[config.mk]
export PLATFORM = ihp-sg13g2
export DESIGN_NAME = mux_nx1_rr
export DESIGN_NICKNAME = d
export VERILOG_FILES = /design/src/rtl/mux_nx1_rr.sv
export SDC_FILE = /design/constraint.sdc
export NUM_CORES = 1
export LEC_CHECK = 0
export BUFFER_PORTS_ARGS = -buffer_cell sg13g2_buf_2
export CAP_MARGIN = 20
export CORE_UTILIZATION = 28
export CTS_BUF_LIST = sg13g2_buf_8
export DETAILED_ROUTE_END_ITERATION = 16
export PLACE_DENSITY = 0.58
export SLEW_MARGIN = 10
export SYNTH_ARGS = -nofsm -noshare
export SYNTH_HDL_FRONTEND = slang
export SYNTH_SLANG_ARGS = --single-unit
[constraint.sdc]
create_clock -name clk -period 1.45 [get_ports clk]
set_input_delay 0.29 -clock clk [delete_from_list [all_inputs] [get_ports clk]]
set_output_delay 0.29 -clock clk [all_outputs]
set_load 0.005 [all_outputs]
[src/rtl/mux_nx1_rr.sv]
// Registered N:1 arbitrating mux with valid/ready on every port and a one-entry output register.
// Define MUX_NX1_FIXED_PRIO_EN for fixed lowest-index-wins priority instead of round-robin.
module mux_nx1_rr #(
  parameter int dataWidth = 32,
  parameter int numInputs = 4,
  parameter int selWidth  = $clog2(numInputs)
) (
  input  logic                           clk,
  input  logic                           rst,
  input  logic [numInputs*dataWidth-1:0] in_data,
  input  logic [numInputs-1:0]           in_valid,
  output logic [numInputs-1:0]           in_ready,
  output logic [dataWidth-1:0]           out_data,
  output logic                           out_valid,
  input  logic                           out_ready,
  output logic [selWidth-1:0]            out_sel
);

  logic [dataWidth-1:0] data_p0;
  logic [selWidth-1:0]  sel_p0;
  logic                 vld_p0;

  logic                 load;
  logic                 any_vld;
  logic [selWidth-1:0]  gnt;
  logic [dataWidth-1:0] gnt_data;

  assign load = !rst && (!vld_p0 || out_ready);

`ifdef MUX_NX1_FIXED_PRIO_EN
  // Scan from the top down so the lowest-index valid channel is the last to write gnt.
  always_comb begin
    gnt     = '0;
    any_vld = 1'b0;
    for (int i = numInputs - 1; i >= 0; i--) begin
      if (in_valid[i]) begin
        gnt     = selWidth'(i);
        any_vld = 1'b1;
      end
    end
  end
`else
  logic [selWidth-1:0] ptr;
  logic [selWidth:0]   pos;

  function automatic logic [selWidth-1:0] wrap_inc(input logic [selWidth-1:0] v);
    return (v == selWidth'(numInputs - 1)) ? '0 : v + 1'b1;
  endfunction

  // pos is one bit wider so ptr+k can exceed numInputs before the modulo fold.
  always_comb begin
    gnt     = '0;
    any_vld = 1'b0;
    pos     = '0;
    for (int k = 0; k < numInputs; k++) begin
      pos = {1'b0, ptr} + (selWidth+1)'(k);
      if (pos >= (selWidth+1)'(numInputs))
        pos = pos - (selWidth+1)'(numInputs);
      if (!any_vld && in_valid[pos[selWidth-1:0]]) begin
        gnt     = pos[selWidth-1:0];
        any_vld = 1'b1;
      end
    end
  end

  always_ff @(posedge clk) begin
    if (rst)
      ptr <= '0;
    else if (load && any_vld)
      ptr <= wrap_inc(gnt);
  end
`endif

  always_comb begin
    gnt_data = '0;
    for (int i = 0; i < numInputs; i++) begin
      if (gnt == selWidth'(i))
        gnt_data = in_data[i*dataWidth +: dataWidth];
    end
  end

  always_comb begin
    in_ready = '0;
    if (load && any_vld)
      in_ready[gnt] = 1'b1;
  end

  // p0: output register; data and select hold when the load cycle sees no requester
  always_ff @(posedge clk) begin
    if (rst) begin
      vld_p0  <= 1'b0;
      data_p0 <= '0;
      sel_p0  <= '0;
    end else if (load) begin
      vld_p0 <= any_vld;
      if (any_vld) begin
        data_p0 <= gnt_data;
        sel_p0  <= gnt;
      end
    end
  end

  assign out_data  = data_p0;
  assign out_sel   = sel_p0;
  assign out_valid = vld_p0;

endmodule
==> flow_metrics.tcl, run 1 <==
set metrics [dict create \
    first_pass_iters 4 \
    synth.avg_cell_area_um2 17.43 \
    n_antenna_cell 0 \
    ant_nets 0 \
    drv_fanout 0 \
    crit_required_ns 1.16 \
    drc 0 \
    outcome "completed" \
    grt_max_degree 9 \
    num_io_pins 174 \
    initial_core_util_pct 28.55 \
    drtIter0Drc 93 \
    fin_util_pct 43.84 \
    synthCells 258 \
    start_kind "flop" \
    nNetsFinal 655 \
    slew_violations 0 \
    vias 2637 \
    fin_crit_ns 1.430 \
    cts_sinks 37 \
    rsz0062_at_grt "yes" \
    routedWlPerCell_um 25.01 \
    die_area_um2 26150 \
    power_leakage_nw 604.4 \
    hold_class "in -> reg" \
    syn-cell-area_um2 4496 \
    yosys.area.top_type_share_pct 40.33 \
    fin_hold_ws_ns 0.2771 \
    hold_viol 0 \
    synthTopCellsByArea "dfrbpq_1 40%, mux2_1 17%, a22oi_1 7.7%, a21oi_1 5.9%, buf_8 5.8%" \
    die_w_um 161.7 \
    tritoncts "done" \
    rows 33 \
    grt_pass1_vias 2856 \
    setup_tns_ns 0 \
    gp_congestion 0.5896 \
    fin_skew_ns 0.003047 \
    cts.clk_slew.worst_paths_ns 0.03 \
    ys_seq_elements 37 \
    htree_levels 3 \
    yosys.area.top_type "dfrbpq_1" \
    path_class "reg -> out" \
    place_hpwl_mm 10.90 \
    fin_crit_sh_pct 98.61 \
    yosysSeqAreaShare_pct 40.33 \
    power_density_nw_per_um2 477.8 \
    metal2_length_mm 7.199 \
    antenna_found_initial 0 \
    cts-root-buf "buf_8" \
    max-cap-violations 0 \
    finalPower_mw 3.299 \
    hold_buffers 0 \
    dr_wl_metal3_mm 5.723 \
    max-vdd-ir-drop_v 0.01141 \
    core_um2 15750 \
    setup_viol 0 \
    synth.distinct_cells 24 \
    path_max_fanout 5 \
    worst_pin_slew_ns 0.1650 \
    synth_ff_type "dfrbpq_1" \
    relSlewSlack_pct 93.42 \
    tap_cells 0 \
    cts_buffers 9 \
    arrival_ns 1.14 \
    die_h_um 161.7 \
    clockBufferDepth 2 \
    via_per_inst 5.061 \
    fmax_ghz 0.6994 \
    route.final.wire_length_mm 13.03 \
    synth.most_common_cell "mux2_1" \
    grtUsageTotal_pct 6.580 \
    cp-end-kind "primary output" \
    dr_wl_metal4_um 107 \
    grt_pass1_wl_mm 19.24 \
    clk_latency_ns 0.17 \
    yosys-top-cells-count "43 x mux2_1, 37 x dfrbpq_1, 32 x a22oi_1" \
    syn_to_final_growth_pct 53.55 \
    numPortBuffers 173 \
    overflow 0 \
    synth-warning-count 1 \
    drive_gt1_share_pct 42.80 \
]
layout make-up:
class	instances	area, um2
Fill cell	971	8843
Timing Repair Buffer	236	2359
Multi-Input combinational cell	195	2212
Sequential cell	37	1814
Tie cell	37	268.5
Clock buffer	9	212.3
Inverter	4	21.77
Clock inverter	3	16.33
metal layers:
metal | track usage [%] | vias up | share of wire (%)
Metal4 | 0 | 0 | 0.82
Metal2 | 16.22 | 1161 | 55
Metal1 | - | 1454 | -
Metal5 | 0 | - | 0
Metal3 | 10.71 | 22 | 44
worst paths after layout:
check	cells after the start	end	startpoint	slack (ns)
min	2	out_valid	rst	0.28
max reg2reg	9	out_data[8]	ptr[1]	0.03
min reg2reg	2	out_sel[0]	out_sel[0]	0.30
max	6	in_ready[3]	ptr[1]	0.02
through the flow:
step / std cells / instance area, um2 / setup slack (ns)
floorplan: 294 / 4757 / 0.1044
global placement: 495 / 6454 / -0.03763
detailed placement: 496 / 6461 / -0.2339
CTS: 511 / 6751 / -0.01489
global route: 521 / 6904 / -0.05986
finish: 521 / 6904 / 0.02011
repair_timing:
item,CTS,global route
resized for setup,11,12
setup endpoints to repair,11,28
setup buffers,3,10
pin swaps,1,4
power breakdown:
part	total, mW	internal (mW)	switching [mW]
clock network	0.749	0.461	0.287
logic	0.921	0.543	0.378
registers	1.63	1.58	0.0505
total	3.30	2.58	0.715
cell families after synthesis:
logic type      Yosys count  synth area share, %
simple gates             63                11.75
other cells               1               0.1615
buf+inv                  25                10.82
compound gates           88                19.27
flops                    37                40.33
mux                      43                17.36
xor+xnor                  1               0.3229
placed cells by master (no fill, tap or decap), drive strengths merged:
master	count
nand2b	4
nor2b	23
tiehi	37
buf	245
a221oi	1
o21ai	25
and2	4
nor2	4
mux2	43
nor3	1
a21oi	30
a22oi	32
nor4	1
nand3	1
inv	7
dfrbpq	37
nand2	25
xnor2	1
state kept, by name (all words and copies together), names as in the netlist:
name and cells:
out_data 32, out_valid 1, out_sel 2, ptr 2
worst max-delay path, stage by stage, from the launching register on:
cell and delay, ns:
dfrbpq_2 0.20, mux2_1 0.16, a221oi_1 0.19, buf_4 0.17
buf_8 0.08, and2_1 0.09, buf_2 0.08
(Power assumes the default switching activity.)
==> inputs of run 2 (changes only) <==
--- a/config.mk
+++ b/config.mk
@@ -5,12 +5,13 @@
 export SDC_FILE = /design/constraint.sdc
 export NUM_CORES = 1
 export LEC_CHECK = 0
+export ABC_AREA = 1
 export BUFFER_PORTS_ARGS = -buffer_cell sg13g2_buf_2
 export CAP_MARGIN = 20
 export CORE_UTILIZATION = 28
 export CTS_BUF_LIST = sg13g2_buf_8
 export DETAILED_ROUTE_END_ITERATION = 16
-export PLACE_DENSITY = 0.58
+export PLACE_DENSITY = 0.53
 export SLEW_MARGIN = 10
 export SYNTH_ARGS = -nofsm -noshare
 export SYNTH_HDL_FRONTEND = slang
==> flow_metrics.tcl, run 2 <==
set metrics [dict create \
    outcome "finished, violations left" \
    violations "setup timing" \
    synthTopCellsByArea "dfrbpq_1 29%, nand3_1 12%, nand2_1 11%, nand2_2 8.0%, nor3_2 7.8%" \
    syn-cell-area_um2 6292 \
    fin_hold_ws_ns 0.3119 \
    grt_pass1_wl_mm 27.11 \
    cts.clk_slew.worst_paths_ns 0.03 \
    hold_class "reg -> reg" \
    place_hpwl_mm 15.47 \
    num_io_pins 174 \
    synth_ff_type "dfrbpq_1" \
    max-cap-violations 0 \
    rows 39 \
    gp_congestion 0.5647 \
    yosysSeqAreaShare_pct 28.81 \
    vias 3882 \
    antenna_found_initial 0 \
    synthCells 482 \
    slew_violations 0 \
    routedWlPerCell_um 23.69 \
    fin_skew_ns 0.002992 \
    route.final.wire_length_mm 18.71 \
    nNetsFinal 924 \
    synth.distinct_cells 27 \
    tap_cells 0 \
    grt_pass1_vias 4107 \
    setup_slack_ns -0.1838 \
    yosys-top-cells-count "97 x nand2_1, 84 x nand3_1, 46 x nand2_2" \
    drv_fanout 0 \
    path_max_fanout 8 \
    rrSetupSlack_ns -0.14 \
    drtIter0Drc 167 \
    drc 0 \
    synth.avg_cell_area_um2 13.05 \
    cts-root-buf "buf_8" \
    core_um2 22010 \
    grt_max_degree 9 \
    grtUsageTotal_pct 7.088 \
    start_kind "flop" \
    cts_buffers 9 \
    setup_tns_ns -4.486 \
    worst_pin_slew_ns 0.2013 \
    setup_viol 36 \
    drive_gt1_share_pct 55.95 \
    tritoncts "done" \
    yosys.area.top_type_share_pct 28.81 \
    synth-xor-area-share_pct 0.4614 \
    first_pass_iters 4 \
    clk_latency_ns 0.17 \
    power_density_nw_per_um2 766.4 \
    placed_cell_area_um2 8515 \
    max_stage_delay_ns 0.21 \
    relSlewSlack_pct 91.97 \
    synthMuxAreaShare_pct 0 \
    ys_seq_elements 37 \
    ant_nets 0 \
    rsz0062_at_grt "yes" \
    via_per_inst 4.914 \
    synth_compound_area_share_pct 5.767 \
    cpMostUsedCell "nor2_2" \
    final_area_um2 9758 \
    overflow 0 \
    die_w_um 184.9 \
    path_class "reg -> out" \
    yosys.area.top_type "dfrbpq_1" \
    largest_register_ffs 32 \
    htree_levels 3 \
    hold_viol 0 \
    arrival_ns 1.34 \
    layout_common_cells "194 x buf_2, 96 x nand2_2, 84 x nand3_1, 51 x buf_1, 48 x buf_8" \
    cp-end-kind "primary output" \
    die_area_um2 34190 \
    synth_comb_area_leader "simple AND/OR/NAND/NOR gates" \
    clockBufferDepth 2 \
    syn_to_final_growth_pct 55.07 \
    worstPathCellList "buf_8, nand2_2, inv_2, nor2_2, nor2_2, nor2_2, nand3_1, nand3_1, buf_8, buf_16, nor3_2, buf_2" \
    power_leakage_nw 835.6 \
    n_antenna_cell 0 \
    max-vdd-ir-drop_v 0.02560 \
    synth-simple-area-share_pct 49.60 \
    layout_commonest_cell "buf_2" \
    die_h_um 184.9 \
    crit_required_ns 1.16 \
    initial_core_util_pct 28.59 \
    fin_crit_sh_pct 112.7 \
    fmax_ghz 0.6121 \
    synth.most_common_cell "nand2_1" \
    finalPower_mw 7.478 \
    numPortBuffers 173 \
    cts_sinks 37 \
    fin_crit_ns 1.634 \
    fin_util_pct 44.34 \
    hold_buffers 0 \
    synth-warning-count 1 \
    critPathSlowestCell "dfrbpq_2" \
]
-- run 2: changes by cell type after synthesis, moves of 23 or more --
cell / before / now
nand2_1: 25 / 97
nor2b_2: 0 / 25
mux2_1: 43 / 0
inv_1: 4 / 41
o21ai_1: 25 / 2
a22oi_1: 32 / 0
nand2_2: 0 / 46
nor3_2: 0 / 30
nand3_1: 1 / 84
-- run 2: worst paths after layout --
check,start,to,cells after the start
worst max register to register,ptr[0],out_data[25],16
worst max-delay path,ptr[0],in_ready[1],12
worst min-delay path,out_sel[1],out_sel[1],2
worst min register to register,out_sel[1],out_sel[1],2
-- run 2: cells by family (layout without fill, tap and decap cells) --
group	after synthesis	count (layout)
AOI/OAI and AO/OA	39	39
and+or+nand+nor	322	322
buffers and inverters	81	353
other	1	37
xor gates and xnor gates	2	2
DFF	37	37
-- run 2: worst max-delay path, delay by kind of cell (launching register included) --
family | cells | cell delay, ns
simple gates | 7 | 0.51
buf+inv | 5 | 0.45
flops | 1 | 0.21
-- run 2: layout make-up --
cell class | count | area (um2)
multi-input combinational | 363 | 3790
clock buffer | 9 | 212.3
timing repair buffer | 297 | 3393
sequential | 37 | 1816
inverter | 44 | 261.3
fill | 1419 | 12250
clock inverter | 3 | 16.33
tie | 37 | 268.5
-- run 2: per-stage QoR --
stage | worst slack [ns] | cells
after floorplan | 0.02107 | 518
after CTS | -0.1462 | 777
final | -0.1838 | 790
after detailed placement | -0.1968 | 748
after global placement | -0.1775 | 748
after global routing | -0.2876 | 790
-- run 2: per-layer routing --
layer   vias up  global-route usage (%)  wire length, um
Metal5        -                       0                0
Metal4        0                       0              317
Metal3       55                   11.45             8029
Metal2     1683                   17.52            10370
Metal1     2144                       -                -
-- run 2: power by group --
part / switching (mW) / internal [mW]
registers: 0.0714 / 1.64
clock network: 0.309 / 0.462
logic: 2.27 / 2.72
total: 2.65 / 4.83
-- run 2: timing repair --
item,4_1_cts,5_1_grt
setup buffers,17,17
setup endpoints to repair,38,38
gates resized for setup,64,82
hold endpoints to repair,0,0
pin swaps,14,30
==> inputs of run 3 (changes only) <==
--- a/config.mk
+++ b/config.mk
@@ -11,7 +11,7 @@
 export CORE_UTILIZATION = 28
 export CTS_BUF_LIST = sg13g2_buf_8
 export DETAILED_ROUTE_END_ITERATION = 16
-export PLACE_DENSITY = 0.53
+export GPL_TIMING_DRIVEN = 0
 export SLEW_MARGIN = 10
 export SYNTH_ARGS = -nofsm -noshare
 export SYNTH_HDL_FRONTEND = slang
==> flow_metrics.tcl, run 3 (synthesis gave the netlist of run 2 again) <==
set metrics [dict create \
    outcome "finished, violations left" \
    violations "setup timing" \
    hold_buffers 0 \
    pre_cts_ws_ns -0.9950 \
    endpoint "in_ready[1]" \
    drc 0 \
    cts_buffers 9 \
    fin_crit_ns 1.895 \
    ant_nets 0 \
    first_pass_iters 4 \
    rows 39 \
    setup_slack_ns -0.4447 \
    core_um2 22010 \
    via_per_inst 5.074 \
    rsz0062_at_grt "yes" \
    layout_commonest_cell "buf_2" \
    die_h_um 184.9 \
    worst_pin_slew_ns 0.2424 \
    rr_worst_depth 19 \
    gp_congestion 0.5626 \
    fin_hold_ws_ns 0.2986 \
    hold_class "reg -> reg" \
    max-cap-violations 0 \
    r2r-start "ptr[0]" \
    setup_viol 39 \
    finalPower_mw 8.682 \
    largest_register_ffs 32 \
    arrival_ns 1.60 \
    power_density_nw_per_um2 841.4 \
    slew_violations 0 \
    num_io_pins 174 \
    crit_required_ns 1.16 \
    dp_cells 727 \
    max-vdd-ir-drop_v 0.01281 \
    rrSetupSlack_ns -0.44 \
    cts.clk_slew.worst_paths_ns 0.03 \
    start_kind "flop" \
    grt_pass1_vias 4197 \
    antenna_found_initial 0 \
    overflow 0 \
    grt_pass1_wl_mm 30.44 \
    n_antenna_cell 0 \
    clockBufferDepth 2 \
    hold_viol 0 \
    startpoint "ptr[0]" \
    fin_util_pct 46.89 \
    clk_latency_ns 0.17 \
    grt_max_degree 9 \
    relSlewSlack_pct 90.33 \
    htree_levels 3 \
    die_area_um2 34190 \
    place_hpwl_mm 17.30 \
    cp-end-kind "primary output" \
    drtIter0Drc 129 \
    fmax_ghz 0.5278 \
    routedWlPerCell_um 27.24 \
    nNetsFinal 922 \
    placed_cell_area_um2 8384 \
    cts_sinks 37 \
    grtUsageTotal_pct 8.211 \
    route.final.wire_length_mm 21.46 \
    tritoncts "done" \
    path_max_fanout 8 \
    reg2reg_to "out_data[0]" \
    initial_core_util_pct 28.59 \
    setup_tns_ns -14.89 \
    die_w_um 184.9 \
    final_area_um2 10320 \
    power_leakage_nw 815.4 \
    cts-root-buf "buf_8" \
    path_class "reg -> out" \
    drive_gt1_share_pct 52.28 \
    layout_common_cells "184 x buf_2, 84 x nand3_1, 73 x nand2_2, 70 x nand2_1, 45 x buf_1" \
    drv_fanout 0 \
    fin_crit_sh_pct 130.7 \
    numPortBuffers 173 \
    fin_skew_ns 0.002984 \
    vias 3998 \
    fin_cells 788 \
    tap_cells 0 \
    syn_to_final_growth_pct 63.99 \
]
run 3: cell count changes in the layout (fill, tap and decap cells not counted), moves of 3 or more:
cell,previous run,this run
buf_1,51,45
buf_16,5,29
buf_2,194,184
buf_4,8,12
buf_8,48,34
inv_1,41,44
inv_2,5,1
nand2_1,47,70
nand2_2,96,73
nor2_1,3,8
nor2_2,19,14
run 3: cell type report:
type,instances,area [um2]
multi-input combinational,363,3680
clock buffer,9,212.3
inverter,44,252.2
clock inverter,3,16.33
timing repair buffer,259,3228
sequential,37,1814
buffer,36,847.3
tie,37,268.5
fill,1402,11690
run 3: per-layer routing:
metal   vias to the layer above  routed length [um]  track usage [%]  part of all wire [%]
Metal5                        -                   0                0                     0
Metal4                        0                 528           0.2101                   2.5
Metal3                       74               10170            14.05                    47
Metal2                     1775               10770            19.07                    50
Metal1                     2149                   -                -                     -
run 3: repair_timing:
item	CTS	global route
setup buffers	34	29
gates resized for setup	124	51
endpoints found under the setup margin	40	39
pin swaps	23	26
hold endpoints to repair	0	0
run 3: worst min-delay path by stage:
stage	slack (ns)	cells past startpoint	end	from
floorplan	0.29	2	out_sel[1]	out_sel[1]
global placement	0.30	2	out_sel[1]	out_sel[1]
detailed placement	0.30	2	out_sel[1]	out_sel[1]
CTS	0.31	2	out_sel[1]	out_sel[1]
global route	0.32	2	out_sel[1]	out_sel[1]
finish	0.30	2	out_sel[1]	out_sel[1]
run 3: power breakdown:
group	total [mW]	switching, mW	internal (mW)
registers	1.70	0.0620	1.64
clock network	0.799	0.335	0.463
logic	6.18	2.59	3.59
run 3: worst max-delay path, cell delays in order, from the launching register on:
cell,delay [ns]
dfrbpq_2,0.22
buf_16,0.09
buf_16,0.07
xnor2_1,0.13
nor2_2,0.07
o21ai_1,0.13
nand3_1,0.14
buf_8,0.12
buf_16,0.07
buf_16,0.07
buf_16,0.07
buf_16,0.07
nor3_2,0.08
buf_2,0.10
